File: config.mk
export PLATFORM = ihp-sg13g2
export DESIGN_NAME = axi_rw_master
export DESIGN_NICKNAME = d
export VERILOG_FILES = /design/src/rtl/axi_rw_master.sv
export SDC_FILE = /design/constraint.sdc
export NUM_CORES = 1
export LEC_CHECK = 0
export ABC_AREA = 1
export BUFFER_PORTS_ARGS = -buffer_cell sg13g2_buf_4
export CAP_MARGIN = 40
export CORE_MARGIN = 20
export CORE_UTILIZATION = 52
export CTS_CLUSTER_SIZE = 4
export DETAILED_ROUTE_END_ITERATION = 16
export PLACE_DENSITY = 0.87
export SLEW_MARGIN = 20
export SYNTH_ARGS = -nofsm -noshare
export SYNTH_HDL_FRONTEND = slang
export SYNTH_SLANG_ARGS = --single-unit
export TNS_END_PERCENT = 20
File: constraint.sdc
create_clock -name clk -period 1.4 [get_ports clk]
set_input_delay 0 -clock clk [delete_from_list [all_inputs] [get_ports clk]]
set_output_delay 0 -clock clk [all_outputs]
set_load 0.01 [all_outputs]
File: src/rtl/axi_rw_master.sv
// Single-outstanding AXI4 master: turns each held ram_rw request into one
// single-beat AXI4 read (AR/R) or write (AW/W/B) with byte-lane alignment.
module axi_rw_master #(
  parameter int unsigned AXI_ID = 0,
  parameter int unsigned ID_W   = 4
) (
  input  logic            clk,
  input  logic            rst,
  input  logic            rw_cen,
  input  logic            rw_wen,
  input  logic [63:0]     rw_addr,
  input  logic [63:0]     rw_wdata,
  input  logic [2:0]      rw_size,
  output logic            rw_ready,
  output logic [63:0]     rw_rdata,
  output logic            rw_err,
  output logic            axi_arvalid,
  input  logic            axi_arready,
  output logic [63:0]     axi_araddr,
  output logic [ID_W-1:0] axi_arid,
  output logic [7:0]      axi_arlen,
  output logic [2:0]      axi_arsize,
  output logic [1:0]      axi_arburst,
  input  logic            axi_rvalid,
  output logic            axi_rready,
  input  logic [63:0]     axi_rdata,
  input  logic [1:0]      axi_rresp,
  input  logic            axi_rlast,
  input  logic [ID_W-1:0] axi_rid,
  output logic            axi_awvalid,
  input  logic            axi_awready,
  output logic [63:0]     axi_awaddr,
  output logic [ID_W-1:0] axi_awid,
  output logic [7:0]      axi_awlen,
  output logic [2:0]      axi_awsize,
  output logic [1:0]      axi_awburst,
  output logic            axi_wvalid,
  input  logic            axi_wready,
  output logic [63:0]     axi_wdata,
  output logic [7:0]      axi_wstrb,
  output logic            axi_wlast,
  input  logic            axi_bvalid,
  output logic            axi_bready,
  input  logic [1:0]      axi_bresp,
  input  logic [ID_W-1:0] axi_bid
);

  typedef enum logic [2:0] {
    S_IDLE,
    S_AR,
    S_R,
    S_AW_W,
    S_B,
    S_DONE
  } state_t;

  state_t      state_q, state_d;
  logic [63:0] addr_q, addr_d;
  logic [1:0]  size_q, size_d;
  logic [63:0] wdata_q, wdata_d;
  logic [7:0]  wstrb_q, wstrb_d;
  logic        aw_done_q, aw_done_d;
  logic        w_done_q, w_done_d;
  logic [63:0] rdata_q, rdata_d;
  logic        err_q, err_d;

  // With one transaction outstanding the response IDs and RLAST carry no information.
  logic unused_inputs;
  assign unused_inputs = ^{axi_rlast, axi_rid, axi_bid};

  // Sizes above a dword cannot occur on a 64-bit bus, so they collapse to dword.
  function automatic logic [1:0] clamp_size(input logic [2:0] s);
    return s[2] ? 2'd3 : s[1:0];
  endfunction

  function automatic logic [7:0] lane_strb(input logic [1:0] sz, input logic [2:0] sh);
    logic [7:0] base;
    case (sz)
      2'd0:    base = 8'h01;
      2'd1:    base = 8'h03;
      2'd2:    base = 8'h0F;
      default: base = 8'hFF;
    endcase
    return base << sh;
  endfunction

  function automatic logic [63:0] read_align(input logic [63:0] d, input logic [2:0] sh,
                                             input logic [1:0] sz);
    logic [63:0] s;
    s = d >> {sh, 3'b000};
    case (sz)
      2'd0:    return {56'd0, s[7:0]};
      2'd1:    return {48'd0, s[15:0]};
      2'd2:    return {32'd0, s[31:0]};
      default: return s;
    endcase
  endfunction

  always_comb begin
    state_d   = state_q;
    addr_d    = addr_q;
    size_d    = size_q;
    wdata_d   = wdata_q;
    wstrb_d   = wstrb_q;
    aw_done_d = aw_done_q;
    w_done_d  = w_done_q;
    rdata_d   = rdata_q;
    err_d     = err_q;
    case (state_q)
      S_IDLE: begin
        if (rw_cen) begin
          addr_d = rw_addr;
          size_d = clamp_size(rw_size);
          if (rw_wen) begin
            wdata_d   = rw_wdata << {rw_addr[2:0], 3'b000};
            wstrb_d   = lane_strb(clamp_size(rw_size), rw_addr[2:0]);
            aw_done_d = 1'b0;
            w_done_d  = 1'b0;
            state_d   = S_AW_W;
          end else begin
            state_d = S_AR;
          end
        end
      end
      S_AR: begin
        if (axi_arready) state_d = S_R;
      end
      S_R: begin
        if (axi_rvalid) begin
          rdata_d = read_align(axi_rdata, addr_q[2:0], size_q);
          err_d   = (axi_rresp != 2'b00);
          state_d = S_DONE;
        end
      end
      S_AW_W: begin
        // AW and W complete in either order; B is only awaited once both have.
        aw_done_d = aw_done_q | axi_awready;
        w_done_d  = w_done_q | axi_wready;
        if (aw_done_d && w_done_d) state_d = S_B;
      end
      S_B: begin
        if (axi_bvalid) begin
          err_d   = (axi_bresp != 2'b00);
          state_d = S_DONE;
        end
      end
      S_DONE: begin
        state_d = S_IDLE;
      end
      default: begin
        state_d = S_IDLE;
      end
    endcase
  end

  always_ff @(posedge clk) begin
    if (rst) begin
      state_q   <= S_IDLE;
      addr_q    <= '0;
      size_q    <= '0;
      wdata_q   <= '0;
      wstrb_q   <= '0;
      aw_done_q <= 1'b0;
      w_done_q  <= 1'b0;
      rdata_q   <= '0;
      err_q     <= 1'b0;
    end else begin
      state_q   <= state_d;
      addr_q    <= addr_d;
      size_q    <= size_d;
      wdata_q   <= wdata_d;
      wstrb_q   <= wstrb_d;
      aw_done_q <= aw_done_d;
      w_done_q  <= w_done_d;
      rdata_q   <= rdata_d;
      err_q     <= err_d;
    end
  end

  // Every output below comes from a register or a state decode only.
  assign axi_arvalid = (state_q == S_AR);
  assign axi_araddr  = addr_q;
  assign axi_arid    = ID_W'(AXI_ID);
  assign axi_arlen   = 8'd0;
  assign axi_arsize  = {1'b0, size_q};
  assign axi_arburst = 2'b01;
  assign axi_rready  = (state_q == S_R);

  assign axi_awvalid = (state_q == S_AW_W) && !aw_done_q;
  assign axi_awaddr  = addr_q;
  assign axi_awid    = ID_W'(AXI_ID);
  assign axi_awlen   = 8'd0;
  assign axi_awsize  = {1'b0, size_q};
  assign axi_awburst = 2'b01;
  assign axi_wvalid  = (state_q == S_AW_W) && !w_done_q;
  assign axi_wdata   = wdata_q;
  assign axi_wstrb   = wstrb_q;
  assign axi_wlast   = 1'b1;
  assign axi_bready  = (state_q == S_B);

  assign rw_ready = (state_q == S_DONE);
  assign rw_rdata = rdata_q;
  assign rw_err   = err_q && (state_q == S_DONE);

endmodule
Word level (Yosys, flattened, before mapping)
Index checks and enable logic that the tools add are counted.

operators by class
  eq/ne operators = 15
  shift operators = 3
  multiplexer cells = 20
  bitwise logic cells = 2
  reduce and logical (&&, ||, !) cells = 19

operators with widths
  kind                                                              count
  64-bit one-hot mux with 3 select lines                            1
  64-bit by 6-bit left shift with 64-bit output                     1
  64-bit by 6-bit >> shifter with 64-bit output                     1
  8-bit 2-to-1 mux                                                  3
  8-bit one-hot mux with 3 select lines                             1
  3-bit 2-to-1 mux                                                  5
  3-bit one-hot mux with 5 select lines                             1
  2-bit != test (second input constant)                             5
  3-bit AND reduction                                               3
  2-bit nonzero test                                                4
  8-bit by 3-bit left shift with 8-bit output                       1
  3-bit by 2-bit == test with 1-bit output (second input constant)  2
  3-bit == test (second input constant)                             2
  1-bit one-hot mux with 2 select lines                             3
  5-bit AND reduction                                               1
  2-bit by 1-bit == test with 1-bit output (second input constant)  2
  2-bit == test (second input constant)                             2
  1-bit logical AND                                                 4
  2-bit logical NOT                                                 2
  1-bit 2-to-1 mux                                                  4
  2-bit 2-to-1 mux                                                  2
  2-bit AND reduction                                               2
  3-bit by 1-bit == test with 1-bit output (second input constant)  1
  3-bit logical NOT                                                 1
  other kinds (3)                                                   5

word-level totals
  bits in registers = 208
  input bits = 217
  output and inout port bits = 306
  logic and storage cells = 68

Longest topological paths before layout
Gate-level depths: netlist of the first run.

  depth in word-level cells = 7
  gate-level depth with buffers = 11
  depth with buffers taken out = 9

Least setup slack after synthesis of the first run
No wires, ideal clock.

  kind = reg2reg
  start = register state_q[1]
  end = register wdata_q[26] (netlist: axi_wdata[26])
  setup time = 0.126 ns
  data arrival time = 0.958 ns
  required time = 1.274 ns
  path slack = 0.316 ns
  cell stages (with the launch flop) = 9
  buffers on the path = 3
  clock period less this slack = 1.084 ns
  cell sequence = dfrbpq_1 > buf_8 > nor2_2 > nand3_1 > buf_4 > nor3_2 > buf_8 > nand3_1 > a21oi_1

between the ends
  cells in the longest elaborated chain, start to end = 2

ends and longest elaborated chain
  item                           RTL line  text
  from (decl)                    57        state_t state_q, state_d;
  from (signal assigned)         168       state_q <= state_d;
  3-bit logical NOT              109       case (state_q)
  3-bit AND reduction (no line)  --
  to (signal assigned)           171       wdata_q <= wdata_d;
  to (decl)                      60        logic [63:0] wdata_q, wdata_d;

Every way passes these cells.
A chain may end at the register's enable or synchronous reset.

Final worst setup path of the first run
  start = register state_q[1]
  end = register addr_q[53] (netlist: axi_araddr[53])

between the ends
  cells in the longest elaborated chain, start to end = 2

ends and longest elaborated chain
  item                           RTL line  text
  3-bit logical NOT              109
  2-bit AND reduction (no line)  --
  to (signal assigned)           169       addr_q <= addr_d;
  to (decl)                      58        logic [63:0] addr_q, addr_d;

Every way passes these cells.

==> flow_metrics.env, run 1 <==
export IMPL_status="finished clean"
export IMPL_irDropWorstVdd_mv=15.1
export IMPL_cts_sinks=208
export IMPL_grt_pass1_wl_um=124000
export IMPL_n_tap_cell=0
export IMPL_io_buffers=482
export IMPL_antenna_found_initial=0
export IMPL_critPathLaunch="state_q[1]$_SDFFE_PP0P_"
export IMPL_timing_rr_start="state_q[1]$_SDFFE_PP0P_"
export IMPL_leakage_nw=818
export IMPL_track_usage_pct=17.8
export IMPL_use_metal4_pct=2.85
export IMPL_drc_errors=0
export IMPL_grt_max_degree=9
export IMPL_cts_htree_levels=3
export IMPL_ys_top_cells_by_count="nand2_1, a21oi_1, dfrbpq_1"
export IMPL_ys_top_cells_by_area="dfrbpq_1, nand2_1, a21oi_1"
export IMPL_reg2reg_to="axi_araddr[53]$_SDFFE_PP0P_"
export IMPL_crit_arrival_ps=1580
export IMPL_synth_area_um2=22900
export IMPL_drt_initial_drc_count=1796
export IMPL_ys_warn_count=1
export IMPL_die_area_um2=62500
export IMPL_end_kind="register"
export IMPL_place_ws_ps=-37.1
export IMPL_rsz0062_at_grt="true"
export IMPL_firstDrtPassIters=5
export IMPL_hp_start="rw_wdata[43]"
export IMPL_place_hpwl_um=63800
export IMPL_nets=2888
export IMPL_clk_latency_ps=340
export IMPL_rows=54
export IMPL_drive_gt1_share_pct=22.8
export IMPL_ctsRootBufferMaster="buf_8"
export IMPL_drv_fanout=0
export IMPL_synth_top_cell_by_area="dfrbpq_1"
export IMPL_finalMaxSlewViolations=0
export IMPL_use_metal2_pct=46.7
export IMPL_relSlewSlack_pct=88.0
export IMPL_ant_nets=0
export IMPL_use_metal3_pct=24.5
export IMPL_hold_class="input port to register"
export IMPL_diodes=0
export IMPL_fin_util_pct=84.1
export IMPL_syn_avg_cell_area_um2=12.8
export IMPL_place_inst=2509
export IMPL_areaGrowthSynthToFinish_pct=57.1
export IMPL_fp_coreArea_um2=42800
export IMPL_crit_type="register to register"
export IMPL_regArea_um2=10200
export IMPL_ff2ff_path_depth=7
export IMPL_cts_tree="done"
export IMPL_yosys_cell_types_count=30
export IMPL_skew_ps=16.0
export IMPL_die_h_um=250
export IMPL_cp_start_kind="register"
export IMPL_max_cap_violations=0
export IMPL_report_power_total_mw=26.3
export IMPL_cellPowerDensity_nw_per_um2=729
export IMPL_cp_required_ps=1590
export IMPL_crit_fanout=8
export IMPL_fmax_mhz=720
export IMPL_grt_pass1_vias=15300
export IMPL_io_pins=523
export IMPL_ys_seq_area_share_pct=44.4
export IMPL_hold_viol=0
export IMPL_start_util_pct=53.5
export IMPL_yosysMostFrequentCell="nand2_1"
export IMPL_wire_per_inst_um=33.0
export IMPL_clk_pin_slew_ps=20
export IMPL_vias=16500
export IMPL_ys_flop_type="dfrbpq_1"
export IMPL_multi_input_area_um2=10100
export IMPL_synth_seq_cells=208
export IMPL_fin_crit_ps=1390
export IMPL_cts_path_max_buffers=3
export IMPL_synth_top_area_share_pct=44.4
export IMPL_whs_endpoint="axi_wdata[51]$_SDFFE_PP0P_"
export IMPL_num_fill_cells=1426
export IMPL_wirelength_um=88300
export IMPL_worst_pin_slew_ps=301
export IMPL_syn_inst=1791
export IMPL_finalWeightedCongestion=0.630
export IMPL_stdcell_count=2673
export IMPL_period_share_pct=99.2
export IMPL_min_delay_path_depth=5
export IMPL_setup_viol=0
export IMPL_viasPerCell=6.18
export IMPL_rrSetupSlack_ps=10
export IMPL_die_w_um=250
export IMPL_grt_busiest_layer="Metal2"
export IMPL_setup_ws_ps=11.4
export IMPL_cts_buffers=61
export IMPL_grt_remaining_overflow=0
[how the worst max path moves through the flow]
stage / end / slack, ps / depth (start not counted)
after floorplan: axi_wdata[26]$_SDFFE_PP0P_ / 320 / 8
after global placement: axi_wdata[62]$_SDFFE_PP0P_ / 110 / 8
after detailed placement: axi_araddr[37]$_SDFFE_PP0P_ / -40 / 7
after CTS: rw_rdata[27]$_SDFFE_PP0P_ / 40 / 9
after global routing: axi_araddr[51]$_SDFFE_PP0P_ / -20 / 7
final: axi_araddr[53]$_SDFFE_PP0P_ / 10 / 7
[logic make-up after synthesis]
group	after synthesis	synth area share, %
and+or+nand+nor	787	26.9
AOI/OAI and AO/OA	427	17.2
buffers and inverters	367	11.4
DFF	208	44.4
other	2	0.0633
[critical path, stage by stage (launching register included)]
cell      delay [ps]
dfrbpq_1         200
nor2_2           100
nand3_1          130
buf_1            140
buf_1            180
buf_1            210
o21ai_1          200
a21oi_1           90
[stage by stage]
step,hold slack [ps],area [um^2],setup TNS [ps]
floorplan,124,24600,0
global placement,204,31700,0
detailed placement,208,31700,-44.7
CTS,6.04,35900,0
global route,9.70,36000,-45.2
finish,30.5,36000,0
[sequential cells by signal, summed over array words and instances (netlist names)]
register and flops:
aw_done_q 1, axi_araddr 64, axi_wdata 64, axi_wstrb 8
err_q 1, rw_rdata 64, size_q 2, state_q 3
w_done_q 1
[placed cells by master (no fill, tap or decap), drive strengths merged]
cell type,count
buf,783
nand2,457
a21oi,212
tiehi,211
dfrbpq,208
o21ai,177
inv,139
nor2,130
nand3,123
dlygate4sd3,90
a22oi,34
tielo,28
nand2b,27
nor3,15
nor2b,12
and3,7
nand3b,7
and2,5
a21o,4
or2,3
nand4,1
[cell type report]
type	count	share of cell area (%)
multi-input cells	1214	28.2
flip-flops and latches	208	28.3
repair buffers	808	29.0
inverters	139	2.13
clock buffers	65	7.64
tie cells	239	4.81
[per-layer routing]
metal / wire, um / part of all wire (%)
Metal2: 43100 / 49
Metal3: 34500 / 39
Metal4: 10400 / 12
Metal5: 218 / 0.25
[timing repair]
action                                  4_1_cts  5_1_grt
resized for setup                             0       17
setup buffers                                 1        8
hold buffers                                 90        0
hold endpoints to repair                     96        0
pin swaps                                     1        3
endpoints found under the setup margin       17       76
[power breakdown]
part           total, mW  internal, mW  switching [mW]
Clock               8.77          6.22            2.55
Sequential          9.97          9.34           0.632
Combinational       7.52          3.25            4.27
Total               26.3          18.8            7.45
Note: power is estimated with default switching activity, not from simulation.
==> inputs of run 2 (changes only) <==
--- a/config.mk
+++ b/config.mk
@@ -6,7 +6,7 @@
 export NUM_CORES = 1
 export LEC_CHECK = 0
 export ABC_AREA = 1
-export BUFFER_PORTS_ARGS = -buffer_cell sg13g2_buf_4
+export BUFFER_PORTS_ARGS = -buffer_cell sg13g2_buf_2
 export CAP_MARGIN = 40
 export CORE_MARGIN = 20
 export CORE_UTILIZATION = 52
==> run 2 against run 1 <==
  * First-iteration DRC count is 13% lower
  * Sequential share of layout area is 2.1 points higher
  * Clock-buffer cell count stayed put
  * Setup slack better by 56 ps
  * Global-route usage is 1.3 points lower
  * Final cell count hardly changed
  * Maximum frequency is 4.2% higher
  * Sequential cell count stayed put
  * Non-clock buffer count is 1 lower
==> flow_metrics.env, run 2 (synthesized netlist as in run 1, its figures left out) <==
export IMPL_final_cell_mix="buf_2, nand2_1, tiehi"
export IMPL_viasPerCell=6.02
export IMPL_fmax_mhz=750
export IMPL_status="finished clean"
export IMPL_wirelength_um=82100
export IMPL_wl_metal3_um=32800
export IMPL_cts_htree_levels=3
export IMPL_hold_viol=0
export IMPL_die_h_um=250
export IMPL_track_usage_pct=16.5
export IMPL_drt_initial_drc_count=1564
export IMPL_ctsRootBufferMaster="buf_8"
export IMPL_timing_rr_start="axi_araddr[0]$_SDFFE_PP0P_"
export IMPL_wire_per_inst_um=30.7
export IMPL_ff2ff_path_depth=10
export IMPL_areaGrowthSynthToFinish_pct=46.1
export IMPL_ant_nets=0
export IMPL_leakage_nw=874
export IMPL_cp_cell_sequence="inv_1 > buf_8 > buf_1 > buf_1 > nand2_1 > nand3_1 > nand3_1 > nand2_1 > nand2_1 > a21oi_1"
export IMPL_io_pins=523
export IMPL_num_fill_cells=1730
export IMPL_antenna_found_initial=0
export IMPL_finalMaxSlewViolations=0
export IMPL_relSlewSlack_pct=88.3
export IMPL_diodes=0
export IMPL_worst_pin_slew_ps=294
export IMPL_fin_area_um2=33500
export IMPL_combPwrFrac_pct=26.3
export IMPL_cts_sinks=208
export IMPL_wl_metal2_um=40100
export IMPL_rows=54
export IMPL_cts_tree="done"
export IMPL_period_share_pct=95.2
export IMPL_firstDrtPassIters=6
export IMPL_p_int_mw=18.1
export IMPL_place_hpwl_um=61300
export IMPL_die_w_um=250
export IMPL_drv_fanout=0
export IMPL_crit_arrival_ps=1530
export IMPL_dpl_instance_area_um2=29100
export IMPL_p_seq_share_pct=39.3
export IMPL_fin_util_pct=78.2
export IMPL_grt_remaining_overflow=0
export IMPL_vias=16100
export IMPL_finalSetupTns_ps=0
export IMPL_max_stage_delay_ps=220
export IMPL_p_sw_mw=7.12
export IMPL_swShare_pct=28.2
export IMPL_whs_ps=34.3
export IMPL_clk_pin_slew_ps=20
export IMPL_setup_viol=0
export IMPL_nets=2887
export IMPL_skew_ps=19.3
export IMPL_grt_pass1_wl_um=116000
export IMPL_reg2reg_to="rw_rdata[10]$_SDFFE_PP0P_"
export IMPL_hold_class="input port to register"
export IMPL_whs_endpoint="axi_wdata[51]$_SDFFE_PP0P_"
export IMPL_min_delay_path_depth=5
export IMPL_finalWeightedCongestion=0.631
export IMPL_report_power_total_mw=25.3
export IMPL_fp_coreArea_um2=42800
export IMPL_rrSetupSlack_ps=70
export IMPL_final_common_cell="buf_2"
export IMPL_drc_errors=0
export IMPL_cp_required_ps=1590
export IMPL_hp_start="rw_wdata[43]"
export IMPL_irDropWorstVdd_mv=18.2
export IMPL_cts_path_max_buffers=3
export IMPL_io_buffers=482
export IMPL_grt_pass1_vias=15000
export IMPL_wl_metal4_um=8780
export IMPL_max_cap_violations=0
export IMPL_drive_gt1_share_pct=23.7
export IMPL_fin_crit_ps=1330
export IMPL_cp_slowest_cell="dfrbpq_1"
export IMPL_crit_fanout=8
export IMPL_cp_common_cell="nand2_1"
export IMPL_crit_type="register to register"
export IMPL_cts_buffers=61
export IMPL_n_tap_cell=0
export IMPL_start_util_pct=53.5
export IMPL_rsz0062_at_grt="true"
export IMPL_clk_latency_ps=340
export IMPL_cellPowerDensity_nw_per_um2=754
export IMPL_grt_max_degree=9
export IMPL_clkPwrFrac_pct=34.5
export IMPL_die_area_um2=62500
export IMPL_end_kind="register"
export IMPL_cp_start_kind="register"
-- run 2: final cells by class --
type / count / area [um^2] / share of cell area (%)
flip-flops and latches: 208 / 10200 / 30.4
multi-input cells: 1214 / 10200 / 30.4
repair buffers: 807 / 7870 / 23.5
clock buffers: 65 / 2750 / 8.22
tie cells: 239 / 1730 / 5.18
inverters: 139 / 769 / 2.30
-- run 2: power groups by stage --
stage | clock network (mW) | registers (mW) | logic [mW]
floorplan | 0 | 9.85 | 3.42
global placement | 0 | 9.86 | 5.77
detailed placement | 0 | 9.89 | 5.96
CTS | 8.61 | 9.86 | 6.24
global route | 8.94 | 9.98 | 7.12
finish | 8.71 | 9.92 | 6.63
-- run 2: layer usage --
layer / track usage, % / share of wire [%] / up-vias
Metal1: - / - / 7417
Metal3: 23.6 / 40 / 1215
Metal5: 0 / 0.41 / -
Metal2: 42.2 / 49 / 7413
Metal4: 2.45 / 11 / 33
-- run 2: per-stage QoR --
| step | worst slack, ps | std cells |
|---|---|---|
| 2_1_floorplan | 316 | 2028 |
| 3_3_place_gp | 15.7 | 2513 |
| 3_5_place_dp | -155 | 2514 |
| 4_1_cts | -2.16 | 2672 |
| 5_1_grt | -23.7 | 2672 |
| 6_report | 67.5 | 2672 |
-- run 2: worst max path at each step --
stage | start | to | slack (ps) | depth (start not counted)
finish | axi_araddr[0]$_SDFFE_PP0P_ | rw_rdata[10]$_SDFFE_PP0P_ | 70 | 10
global route | state_q[0]$_SDFFE_PP0P_ | axi_wdata[40]$_SDFFE_PP0P_ | -20 | 10
CTS | state_q[2]$_SDFFE_PP0P_ | axi_wdata[48]$_SDFFE_PP0P_ | -2 | 9
detailed placement | state_q[0]$_SDFFE_PP0P_ | axi_wdata[25]$_SDFFE_PP0P_ | -150 | 8
global placement | state_q[2]$_SDFFE_PP0P_ | axi_wstrb[1]$_SDFFE_PP0P_ | 20 | 10
floorplan | state_q[1]$_SDFFE_PP0P_ | axi_wdata[26]$_SDFFE_PP0P_ | 320 | 8
-- run 2: critical path: cells and delay by family (launching register included) --
family / cells / cell delay (ps)
compound gates: 1 / 80
buf+inv: 4 / 460
flops: 1 / 220
simple gates: 5 / 440
-- run 2: timing repair --
action | 4_1_cts | 5_1_grt
hold buffers | 92 | 0
setup buffers | 1 | 0
pin swaps | 2 | 4
endpoints found under the setup margin | 54 | 96
gates resized for setup | 10 | 41
endpoints found under the hold margin | 94 | 0
